[config.mk]
export PLATFORM = asap7
export DESIGN_NAME = ucie_ctl_sb_rx_depacketizer
export DESIGN_NICKNAME = d
export VERILOG_FILES = /design/src/rtl/ucie_ctl_sb_rx_depacketizer.sv
export SDC_FILE = /design/constraint.sdc
export NUM_CORES = 1
export LEC_CHECK = 0
export BUFFER_PORTS_ARGS = -buffer_cell BUFx3_ASAP7_75t_R
export CORE_UTILIZATION = 25
export CORNER = BC
export DETAILED_ROUTE_END_ITERATION = 10
export GPL_ROUTABILITY_DRIVEN = 0
export PLACE_DENSITY = 0.51
export SLEW_MARGIN = 20
export SYNTH_ARGS = -nofsm -noshare
export SYNTH_HDL_FRONTEND = slang
export SYNTH_SLANG_ARGS = --single-unit
[constraint.sdc]
# times in ps, capacitances in fF
create_clock -name i_clk -period 330 [get_ports i_clk]
set_clock_uncertainty 15 [all_clocks]
set_input_delay 82.5 -clock i_clk [delete_from_list [all_inputs] [get_ports i_clk]]
set_output_delay 82.5 -clock i_clk [all_outputs]
set_load 0.5 [all_outputs]
[src/rtl/ucie_ctl_sb_rx_depacketizer.sv]
// Sideband RX depacketizer: deserializes RDI config beats into phases, decodes CTL messages, returns credits.
// Optional SB_RX_PARITY_CHK_EN enables CP/DP parity checking of received packets.
module ucie_ctl_sb_rx_depacketizer #(
    parameter int unsigned NC = 16
) (
    input  logic          i_clk,
    input  logic          i_rst,
    input  logic          i_rdi_pl_cfg_vld,
    input  logic [NC-1:0] i_rdi_pl_cfg,
    output logic          o_rdi_lp_cfg_crd,
    output logic          o_valid_pl_sb,
    input  logic          i_ready_pl_sb,
    output logic [4:0]    o_pl_sb_decode,
    output logic [31:0]   o_pl_adv_cap_value,
    output logic          o_pl_sb_err
);
    localparam int unsigned BEATS = 32 / NC;
    localparam int unsigned BW    = (BEATS > 1) ? $clog2(BEATS) : 1;
    localparam logic [BW-1:0] LAST_BEAT  = BW'(BEATS - 1);
    localparam logic [4:0]    OPC_NODATA = 5'b10010;
    localparam logic [4:0]    OPC_DATA   = 5'b11011;
    localparam logic [4:0]    DEC_ADVCAP = 5'b01000;

    typedef enum logic [2:0] {
        S_CRD_INIT, S_P0, S_P1, S_D0, S_D1, S_DEC, S_DLV, S_DROP
    } state_t;

    state_t        state_q, state_d;
    logic [BW-1:0] beat_q, beat_d;
    logic [1:0]    phase_q, phase_d;
    logic [31:0]   cur_q, cur_d;
    logic [4:0]    opc_q, opc_d;
    logic [7:0]    msg_q, msg_d;
    logic [7:0]    sub_q, sub_d;
    logic [31:0]   adv_q, adv_d;
    logic          crd_q, crd_d;
    logic          err_q, err_d;
    logic          vld_q, vld_d;
    logic [4:0]    dec_q, dec_d;
    logic [31:0]   val_q, val_d;
    logic [31:0]   phase_w;
    logic          collect, beat_in, wrap;
    logic          known_c, par_ok_c;
    logic [4:0]    map_c;

    assign collect = (state_q == S_P0) || (state_q == S_P1) || (state_q == S_D0) || (state_q == S_D1);
    assign beat_in = collect && i_rdi_pl_cfg_vld;
    assign wrap    = beat_in && (beat_q == LAST_BEAT);

    // Current phase with the incoming beat merged into its slot
    always_comb begin
        phase_w = cur_q;
        phase_w[32'(beat_q) * NC +: NC] = i_rdi_pl_cfg;
    end

    // Message map from msgcode/subcode/opcode
    always_comb begin
        known_c = 1'b0;
        map_c   = 5'd0;
        if ((msg_q == 8'h01 || msg_q == 8'h02) && opc_q == OPC_NODATA) begin
            known_c  = 1'b1;
            map_c[4] = (msg_q == 8'h02);
            case (sub_q)
                8'h01:   map_c[3:0] = 4'd1;
                8'h04:   map_c[3:0] = 4'd2;
                8'h08:   map_c[3:0] = 4'd3;
                8'h09:   map_c[3:0] = 4'd4;
                8'h0A:   map_c[3:0] = 4'd5;
                8'h0B:   map_c[3:0] = 4'd6;
                8'h0C:   map_c[3:0] = 4'd7;
                default: known_c    = 1'b0;
            endcase
        end else if (msg_q == 8'h03 && opc_q == OPC_DATA && sub_q == 8'h00) begin
            known_c = 1'b1;
            map_c   = DEC_ADVCAP;
        end
    end

`ifdef SB_RX_PARITY_CHK_EN
    logic cp_q, cp_d, dp_q, dp_d, cpx_q, cpx_d, dpx_q, dpx_d;

    // Running parity of received phases; DP reference stays 0 for no-data packets
    always_comb begin
        cp_d  = cp_q;
        dp_d  = dp_q;
        cpx_d = cpx_q;
        dpx_d = dpx_q;
        if (wrap) begin
            case (phase_q)
                2'd0: cpx_d = ^phase_w;
                2'd1: begin
                    cpx_d = cpx_q ^ (^phase_w[29:0]);
                    cp_d  = phase_w[31];
                    dp_d  = phase_w[30];
                    dpx_d = 1'b0;
                end
                2'd2:    dpx_d = ^phase_w;
                default: dpx_d = dpx_q ^ (^phase_w);
            endcase
        end
    end

    always_ff @(posedge i_clk or posedge i_rst) begin
        if (i_rst) begin
            cp_q  <= 1'b0;
            dp_q  <= 1'b0;
            cpx_q <= 1'b0;
            dpx_q <= 1'b0;
        end else begin
            cp_q  <= cp_d;
            dp_q  <= dp_d;
            cpx_q <= cpx_d;
            dpx_q <= dpx_d;
        end
    end

    assign par_ok_c = (cp_q == cpx_q) && (dp_q == dpx_q);
`else
    assign par_ok_c = 1'b1;
`endif

    always_comb begin
        state_d = state_q;
        beat_d  = beat_q;
        phase_d = phase_q;
        cur_d   = cur_q;
        opc_d   = opc_q;
        msg_d   = msg_q;
        sub_d   = sub_q;
        adv_d   = adv_q;
        crd_d   = 1'b0;
        err_d   = 1'b0;
        vld_d   = vld_q;
        dec_d   = dec_q;
        val_d   = val_q;

        if (beat_in) begin
            cur_d  = phase_w;
            beat_d = wrap ? '0 : beat_q + 1'b1;
        end
        if (wrap) begin
            phase_d = phase_q + 2'd1;
            case (phase_q)
                2'd0: begin
                    opc_d = phase_w[4:0];
                    msg_d = phase_w[21:14];
                end
                2'd1:    sub_d = phase_w[15:8];
                2'd2:    adv_d = phase_w;
                default: ;
            endcase
        end

        case (state_q)
            S_CRD_INIT: begin
                crd_d   = 1'b1;
                state_d = S_P0;
            end
            S_P0: if (wrap) state_d = S_P1;
            S_P1: if (wrap) begin
                if (opc_q == OPC_DATA)        state_d = S_D0;
                else if (opc_q == OPC_NODATA) state_d = S_DEC;
                else                          state_d = S_DROP;
            end
            S_D0: if (wrap) state_d = S_D1;
            S_D1: if (wrap) state_d = S_DEC;
            S_DEC: begin
                if (known_c && par_ok_c) begin
                    state_d = S_DLV;
                    vld_d   = 1'b1;
                    dec_d   = map_c;
                    val_d   = (map_c == DEC_ADVCAP) ? adv_q : 32'd0;
                end else begin
                    state_d = S_DROP;
                end
            end
            S_DLV: if (i_ready_pl_sb) begin
                vld_d   = 1'b0;
                dec_d   = 5'd0;
                val_d   = 32'd0;
                crd_d   = 1'b1;
                state_d = S_P0;
            end
            S_DROP: begin
                crd_d   = 1'b1;
                err_d   = 1'b1;
                state_d = S_P0;
            end
            default: state_d = S_CRD_INIT;
        endcase

        // Packet complete: rewind phase count for the next packet
        if (collect && (state_d == S_DEC || state_d == S_DROP)) phase_d = 2'd0;

        // Beat with no credit outstanding is discarded and flagged
        if (i_rdi_pl_cfg_vld && (state_q == S_DEC || state_q == S_DLV || state_q == S_DROP))
            err_d = 1'b1;
        err_d = err_d & ~err_q;
    end

    always_ff @(posedge i_clk or posedge i_rst) begin
        if (i_rst) begin
            state_q <= S_CRD_INIT;
            beat_q  <= '0;
            phase_q <= 2'd0;
            cur_q   <= 32'd0;
            opc_q   <= 5'd0;
            msg_q   <= 8'd0;
            sub_q   <= 8'd0;
            adv_q   <= 32'd0;
            crd_q   <= 1'b0;
            err_q   <= 1'b0;
            vld_q   <= 1'b0;
            dec_q   <= 5'd0;
            val_q   <= 32'd0;
        end else begin
            state_q <= state_d;
            beat_q  <= beat_d;
            phase_q <= phase_d;
            cur_q   <= cur_d;
            opc_q   <= opc_d;
            msg_q   <= msg_d;
            sub_q   <= sub_d;
            adv_q   <= adv_d;
            crd_q   <= crd_d;
            err_q   <= err_d;
            vld_q   <= vld_d;
            dec_q   <= dec_d;
            val_q   <= val_d;
        end
    end

    assign o_rdi_lp_cfg_crd   = crd_q;
    assign o_pl_sb_err        = err_q;
    assign o_valid_pl_sb      = vld_q;
    assign o_pl_sb_decode     = dec_q;
    assign o_pl_adv_cap_value = val_q;

endmodule

==> results of run 1 <==
## cell type report
class | instances | area (um2) | area share, %
clock buffer | 27 | 5.10 | 5.23
clock inverter | 5 | 0.408 | 0.418
inverter | 79 | 3.47 | 3.56
multi-input combinational | 281 | 29.5 | 30.2
timing repair buffer | 74 | 6.71 | 6.87
tie | 115 | 5.03 | 5.15
tap | 130 | 3.79 | 3.88
sequential | 115 | 43.6 | 44.7
## cell families (layout without fill, tap and decap cells)
logic type	Yosys count	count (layout)	share of synthesized area (%)
other	1	115	0.0548
buffers and inverters	114	185	8.45
AOI/OAI and AO/OA	137	137	18.8
and+or+nand+nor	137	137	16.7
adders and majority gates	1	1	0.164
DFF	115	115	54.6
xor gates and xnor gates	6	6	1.24
## path summary, 6_finish.rpt
path | to | slack, ps
setup / recovery | o_pl_adv_cap_value[18] | 51
setup reg to reg | o_pl_adv_cap_value[18] | 51
max in group asynchronous | o_pl_adv_cap_value[29] | 196
hold reg to reg | o_pl_adv_cap_value[19] | 21
hold / removal | adv_q[0] | 12
min in group i_clk | cur_q[7] | 19
## sequential cells by signal, indices dropped and copies added, names as in the netlist
| name | count |
|---|---|
| beat_q | 1 |
| o_pl_sb_decode | 5 |
| cur_q | 16 |
| opc_q | 5 |
| sub_q | 8 |
| o_pl_sb_err | 1 |
| o_rdi_lp_cfg_crd | 1 |
| phase_q | 2 |
| adv_q | 32 |
| o_valid_pl_sb | 1 |
| o_pl_adv_cap_value | 32 |
| msg_q | 8 |
| state_q | 3 |
## metal layers
layer	track usage, %	part of all wire [%]	vias to the layer above
M5	1.48	2.7	0
M6	0	0	0
M2	12.9	44	2995
M7	0	0	-
M4	2.03	6.3	46
M1	-	-	1938
M3	9.91	47	201
## power by group through the flow
stage	registers [mW]	logic [mW]	clock network [mW]
2_1_floorplan	1.08	0.857	0
3_3_place_gp	1.12	1.02	0
3_5_place_dp	1.12	1.02	0
4_1_cts	1.11	1.03	0.669
5_1_grt	1.13	1.07	0.688
6_report	1.11	1.02	0.660
## critical path, cell delays in order, from the launching register on
cell and delay, ps:
DFFASRHQNx1 64, INVx1 26, OR3x1 25, OR2x2 19, AND2x2 20, NOR2x2 27, BUFx3 38, OAI22x1 13
## metrics by stage
step           cell area (um2)  cells  hold slack, ps  setup WS [ps]
2_1_floorplan             84.9    625            22.1           19.7
3_3_place_gp              92.1    794            23.2           59.9
3_5_place_dp              92.1    794            23.3           54.6
4_1_cts                   97.6    826            10.6           52.8
5_1_grt                   97.6    826            10.7           38.7
6_report                  97.6    826            11.8           51.3
## layout by cell type (no fill, tap or decap), drive strengths merged
master     count
TIEHI        115
AO22           1
AND4          10
OR5            5
NOR2          33
OR2            1
NAND2         37
XNOR2          3
BUF          101
OAI22         34
AND2           9
OR3            4
MAJ            1
DFFASRHQN    115
NOR3           1
OAI21          5
AND5           5
INV           84
OA21          57
AO21          38
OR4           24
AOI21          2
XOR2           3
AND3           8
==> impl_metrics.json, run 1 <==
{
  "ys.flop_type": "DFFASRHQNx1",
  "clock_path_buffers": 2,
  "first_pass_iters": 2,
  "syn_area_per_cell_um2": 0.156,
  "wl_m2_um": 725,
  "syn_area_um2": 79.9,
  "tightest_slew_ps": 156,
  "combPwrFrac_pct": 36.5,
  "power_density_nw_per_um2": 28600,
  "fp-row-count": 65,
  "postCtsHoldBufs": 0,
  "fin_total_pwr_mw": 2.79,
  "area_growth_pct": 22.2,
  "path_class": "register to register",
  "fin_util_pct": 31.2,
  "grt_pass1_vias": 4682,
  "port_buffers": 59,
  "ctsResizeCount": 0,
  "drc": 0,
  "ys_seq_elements": 115,
  "root_buffer": "BUFx4",
  "synth_largest_area_cell": "DFFASRHQNx1",
  "switching_power_mw": 0.949,
  "drv_cap": 0,
  "ys_seq_area_share_pct": 54.6,
  "clk_latency_ps": 62,
  "r2r_start": "state_q[0]",
  "ys_types": 33,
  "drv_slew": 0,
  "critPathCaptureType": "register",
  "tritoncts": "built",
  "wl_per_cell_um": 2.00,
  "wl_mm": 1.66,
  "synthCells": 511,
  "worstPathArrival_ps": 309,
  "ir_drop_v": 0.00530,
  "die_y_um": 19.9,
  "required_ps": 361,
  "finalCritPeriodShare_pct": 84.5,
  "synthArstFlopShare_pct": 100,
  "fmax_mhz": 3590,
  "yosysMostFrequentCell": "DFFASRHQNx1",
  "htreeDepth": 4,
  "synthTopCellsByArea": "DFFASRHQNx1 (55%), OA21x2 (7.3%), OAI22x1 (6.2%)",
  "grt_max_degree": 54,
  "leakage_nw": 45.4,
  "initial_core_util_pct": 25.5,
  "wl_m4_um": 104,
  "nFillCells": 1505,
  "grt-ovfl-total": 0,
  "viasPerCell": 6.27,
  "die_w_um": 19.9,
  "critPathMaxFanout": 15,
  "hold_path.class": "primary input to asynchronous set/reset pin",
  "postCtsSetupRepairBufs": 0,
  "insertedDiodeCount": 0,
  "track_usage_pct": 5.35,
  "die-area_um2": 395,
  "startpoint": "state_q[0]",
  "ios": 60,
  "cts_buffers": 17,
  "seq_power_share_pct": 39.8,
  "p_int_mw": 1.84,
  "drtIter0Drc": 109,
  "startpoint_type": "register",
  "coreArea_um2": 313,
  "finalHoldViolations": 0,
  "report.final.setup_viol": 0,
  "cts.sinks": 115,
  "fin_setup_tns_ps": 0,
  "grt_pass1_wl_mm": 2.60,
  "wl_m3_um": 780,
  "hpwlAfterDp_mm": 1.19,
  "max-slew-margin-rel_pct": 51.3,
  "r2r_cells": 7,
  "p_sw_share_pct": 34.1,
  "synth_commonest_cells": "DFFASRHQNx1 (115), INVx1 (79), OA21x2 (57)",
  "antenna_left": 0,
  "num_vias": 5180,
  "power_frac_clock_pct": 23.7,
  "cts.clk_slew.worst_paths_ps": 11,
  "fin_nets": 703,
  "rsz0062_at_grt": "false",
  "finalCriticalPeriod_ps": 279,
  "synth_top_area_share_pct": 54.6,
  "drive_above_1_share_pct": 26.4,
  "yosysWarnings": 1,
  "status": "finished, final reports clean"
}
No activity file was read; power rests on OpenSTA's default activity.
==> run 2, diff against run 1 <==
- clock period: 330 -> 260 ps (I/O delays scaled with it)
==> impl_metrics.json, run 2 (same netlist as run 1, synthesis figures left out) <==
{
  "ios": 60,
  "worstPathArrival_ps": 284,
  "m2_usage_pct": 13.4,
  "ir_drop_v": 0.00801,
  "critPathCaptureType": "register",
  "finalCriticalPeriod_ps": 253,
  "first_pass_iters": 4,
  "path_class": "register to register",
  "max-slew-margin-rel_pct": 67.8,
  "clock_path_buffers": 2,
  "rsz0062_at_grt": "false",
  "port_buffers": 59,
  "m4_usage_pct": 1.83,
  "busiest_layer": "M2",
  "area_growth_pct": 24.3,
  "fp-row-count": 65,
  "ctsResizeCount": 0,
  "antenna_left": 0,
  "fmax_mhz": 3960,
  "tightest_slew_ps": 103,
  "finalHoldViolations": 0,
  "power_density_nw_per_um2": 36200,
  "num_vias": 5323,
  "fin_util_pct": 31.7,
  "cts.clk_slew.worst_paths_ps": 10,
  "root_buffer": "BUFx4",
  "viasPerCell": 6.32,
  "track_usage_pct": 5.33,
  "cts.sinks": 115,
  "drv_cap": 0,
  "fin_setup_tns_ps": 0,
  "fin_total_pwr_mw": 3.59,
  "drive_above_1_share_pct": 28.1,
  "clk_latency_ps": 61,
  "drc": 0,
  "die-area_um2": 395,
  "grt-ovfl-total": 0,
  "report.final.setup_viol": 0,
  "status": "finished, final reports clean",
  "required_ps": 291,
  "die_y_um": 19.9,
  "cts_buffers": 17,
  "initial_core_util_pct": 25.5,
  "insertedDiodeCount": 0,
  "critPathMaxFanout": 20,
  "fin_nets": 719,
  "grt_max_degree": 59,
  "wl_mm": 1.66,
  "hp-start": "i_rdi_pl_cfg[11]",
  "drtIter0Drc": 150,
  "m3_usage_pct": 9.47,
  "leakage_nw": 47.0,
  "hold_path.class": "primary input to register",
  "r2r_start": "state_q[0]",
  "die_w_um": 19.9,
  "wl_per_cell_um": 1.98,
  "drv_slew": 0,
  "startpoint_type": "register",
  "grt_pass1_wl_mm": 2.60,
  "htreeDepth": 4,
  "coreArea_um2": 313,
  "grt_pass1_vias": 4774,
  "tritoncts": "built",
  "finalCritPeriodShare_pct": 97.1,
  "mostFrequentLayoutCells": "DFFASRHQNx1 (115), TIEHIx1 (115), INVx1 (78)",
  "hpwlAfterDp_mm": 1.18,
  "startpoint": "state_q[0]"
}
run 2: what timing repair did:
action,4_1_cts,5_1_grt
setup buffers,0,1
endpoints found under the hold margin,14,3
hold buffers,3,3
endpoints found under the setup margin,0,3
run 2: routing by layer:
layer	vias to the layer above	wire length (um)
M7	-	0
M6	0	0
M5	0	41
M4	47	116
M3	219	763
M2	3087	744
M1	1970	-
run 2: where the power goes:
group | total (mW) | internal (mW) | switching (mW) | leakage (nW)
Clock | 0.854 | 0.565 | 0.289 | 5.20
Sequential | 1.39 | 1.11 | 0.278 | 13.3
Combinational | 1.35 | 0.705 | 0.644 | 28.5
Total | 3.59 | 2.38 | 1.21 | 47.0
run 2: worst max-delay path, stage by stage (launching register included):
cell	delay [ps]
DFFASRHQNx1	58
NAND2x2	21
XNOR2x1	24
NAND2x2	23
OR4x1	30
BUFx3	28
NAND2x1	15
OA21x2	17
run 2: final timing paths:
check                      depth (start not counted)                endpoint  slack (ps)
min in group asynchronous                          3   o_pl_adv_cap_value[3]           9
setup reg to reg                                   7                opc_q[1]           7
hold / removal                                     2               cur_q[11]           3
setup / recovery                                   7                opc_q[1]           7
hold reg to reg                                    1  o_pl_adv_cap_value[27]          21
max in group asynchronous                          4              phase_q[0]         150
run 2: area by class of cell:
cell class / instances / area, um2
Clock buffer: 27 / 5.25
Timing Repair Buffer: 90 / 8.25
Tap cell: 130 / 3.79
Fill cell: 1470 / 213
Inverter: 79 / 3.47
Tie cell: 115 / 5.03
Multi-Input combinational cell: 281 / 29.5
Clock inverter: 5 / 0.394
Sequential cell: 115 / 43.6
run 2: metrics by stage:
step | instance area [um2] | cells | setup slack, ps | hold WS [ps]
final | 99.3 | 842 | 7.49 | 3.48
after global routing | 99.3 | 842 | 1.31 | 0.413
after CTS | 99.0 | 838 | 8.82 | 0.146
after detailed placement | 93.1 | 803 | 13.4 | 23.3
after global placement | 93.1 | 803 | 13.4 | 23.4
after floorplan | 84.9 | 625 | 26.0 | 22.1
==> run 3, diff against run 2 <==
- CTS_CLUSTER_DIAMETER: default -> 50
- RECOVER_POWER: default -> 50
==> impl_metrics.json, run 3 (same netlist as run 1, synthesis figures left out) <==
{
  "status": "finished, final reports clean",
  "fin_setup_tns_ps": 0,
  "wl_m3_um": 763,
  "r2r_start": "state_q[0]",
  "path_class": "register to register",
  "num_vias": 5325,
  "grt_pass1_wl_mm": 2.60,
  "p_int_mw": 2.38,
  "htreeDepth": 4,
  "tritoncts": "built",
  "die_y_um": 19.9,
  "grt-ovfl-total": 0,
  "drv_slew": 0,
  "clock_path_buffers": 2,
  "hold_end": "cur_q[11]",
  "mostFrequentLayoutCells": "DFFASRHQNx1 (115), TIEHIx1 (115), INVx1 (79)",
  "track_usage_pct": 5.33,
  "worstPathArrival_ps": 284,
  "critPathCaptureType": "register",
  "tightest_slew_ps": 190,
  "antenna_left": 0,
  "ios": 60,
  "grt_pass1_vias": 4774,
  "port_buffers": 59,
  "drv_cap": 0,
  "hold_depth": 2,
  "grt_max_degree": 59,
  "initial_core_util_pct": 25.5,
  "wl_m4_um": 115,
  "coreArea_um2": 313,
  "finalCriticalPeriod_ps": 253,
  "critPathMaxFanout": 20,
  "finalHoldViolations": 0,
  "startpoint_type": "register",
  "clk_latency_ps": 61,
  "cts.clk_slew.worst_paths_ps": 10,
  "die-area_um2": 395,
  "fp-row-count": 65,
  "finalCritPeriodShare_pct": 97.1,
  "hold_path.class": "primary input to register",
  "cts.sinks": 115,
  "power_density_nw_per_um2": 36200,
  "area_growth_pct": 24.1,
  "r2r_cells": 7,
  "multi_input_area_um2": 29.5,
  "first_pass_iters": 4,
  "report.final.setup_viol": 0,
  "viasPerCell": 6.32,
  "drtIter0Drc": 151,
  "insertedDiodeCount": 0,
  "seq_power_share_pct": 38.6,
  "root_buffer": "BUFx4",
  "rrSetupSlack_ps": 7,
  "power_frac_clock_pct": 23.8,
  "reg2reg_to": "opc_q[1]",
  "cts_buffers": 17,
  "ir_drop_v": 0.00802,
  "max-slew-margin-rel_pct": 40.6,
  "hp-start": "i_rdi_pl_cfg[11]",
  "switching_power_mw": 1.21,
  "fmax_mhz": 3960,
  "hpwlAfterDp_mm": 1.18,
  "required_ps": 291,
  "wl_m2_um": 744,
  "die_w_um": 19.9,
  "drive_above_1_share_pct": 27.9,
  "p_sw_share_pct": 33.8,
  "rsz0062_at_grt": "false",
  "wl_per_cell_um": 1.98,
  "combPwrFrac_pct": 37.6,
  "whs_ps": 3.48,
  "leakage_nw": 46.8,
  "nFillCells": 1472,
  "seq_area_um2": 43.6,
  "drc": 0,
  "fin_nets": 719,
  "wl_mm": 1.67
}
==> run 3: changes by cell type in the layout (fill, tap and decap cells not counted) <==
cell	previous run	this run
BUFx6f	8	6
BUFx2	7	10
BUFx3	76	75
INVx2	1	0
INVx1	78	79
==> run 3: cell type report <==
type	count	area share, %
clock inverters	5	0.397
tie cells	115	5.08
well taps	130	3.83
multi-input cells	281	29.8
flip-flops and latches	115	44.0
inverters	79	3.49
clock buffers	27	5.30
repair buffers	90	8.17
==> run 3: power groups by stage <==
| stage | clock, mW | sequential (mW) | combinational, mW |
|---|---|---|---|
| after floorplan | 0 | 1.37 | 1.09 |
| after global placement | 0 | 1.40 | 1.34 |
| after detailed placement | 0 | 1.40 | 1.35 |
| after CTS | 0.865 | 1.39 | 1.35 |
| after global routing | 0.888 | 1.41 | 1.42 |
| final | 0.854 | 1.39 | 1.35 |
==> run 3: what timing repair did <==
item,4_1_cts,5_1_grt
hold buffers,3,3
setup buffers,0,1
endpoints found under the hold margin,14,3
endpoints found under the setup margin,0,3
gates resized for setup,0,0
==> run 3: metal layers <==
layer / vias to the layer above / GRT usage, % / share of wire, %
M7: - / 0 / 0
M4: 47 / 1.83 / 6.9
M2: 3091 / 13.4 / 45
M1: 1970 / - / -
M6: 0 / 0 / 0
M5: 0 / 1.59 / 2.5
M3: 217 / 9.47 / 46
==> run 3: per-stage QoR <==
| stage | utilization [%] | setup WS, ps | total power, mW | instances | area (um2) |
|---|---|---|---|---|---|
| after global placement | 29.8 | 13.4 | 2.75 | 803 | 93.1 |
| after floorplan | - | 26.0 | 2.46 | 625 | 84.9 |
| after detailed placement | 29.8 | 13.4 | 2.75 | 803 | 93.1 |
| after CTS | 31.6 | 8.82 | 3.61 | 838 | 99.0 |
| after global routing | 31.7 | 1.31 | 3.72 | 842 | 99.1 |
| final | 31.7 | 7.49 | 3.59 | 842 | 99.1 |
==> run 3: worst max-delay path, cell delays in order (launching register included) <==
cell and delay, ps:
DFFASRHQNx1 58, NAND2x2 21, XNOR2x1 24, NAND2x2 23, OR4x1 30, BUFx3 28, NAND2x1 15, OA21x2 17
==> run 3: how the worst max path moves through the flow <==
stage,from,cells after the start,slack [ps],endpoint
floorplan,state_q[1],9,26,sub_q[0]
global placement,msg_q[1],7,13,o_pl_adv_cap_value[25]
detailed placement,state_q[0],7,13,msg_q[1]
CTS,msg_q[1],7,9,o_pl_adv_cap_value[24]
global route,state_q[0],7,1,msg_q[1]
finish,state_q[0],7,7,opc_q[1]
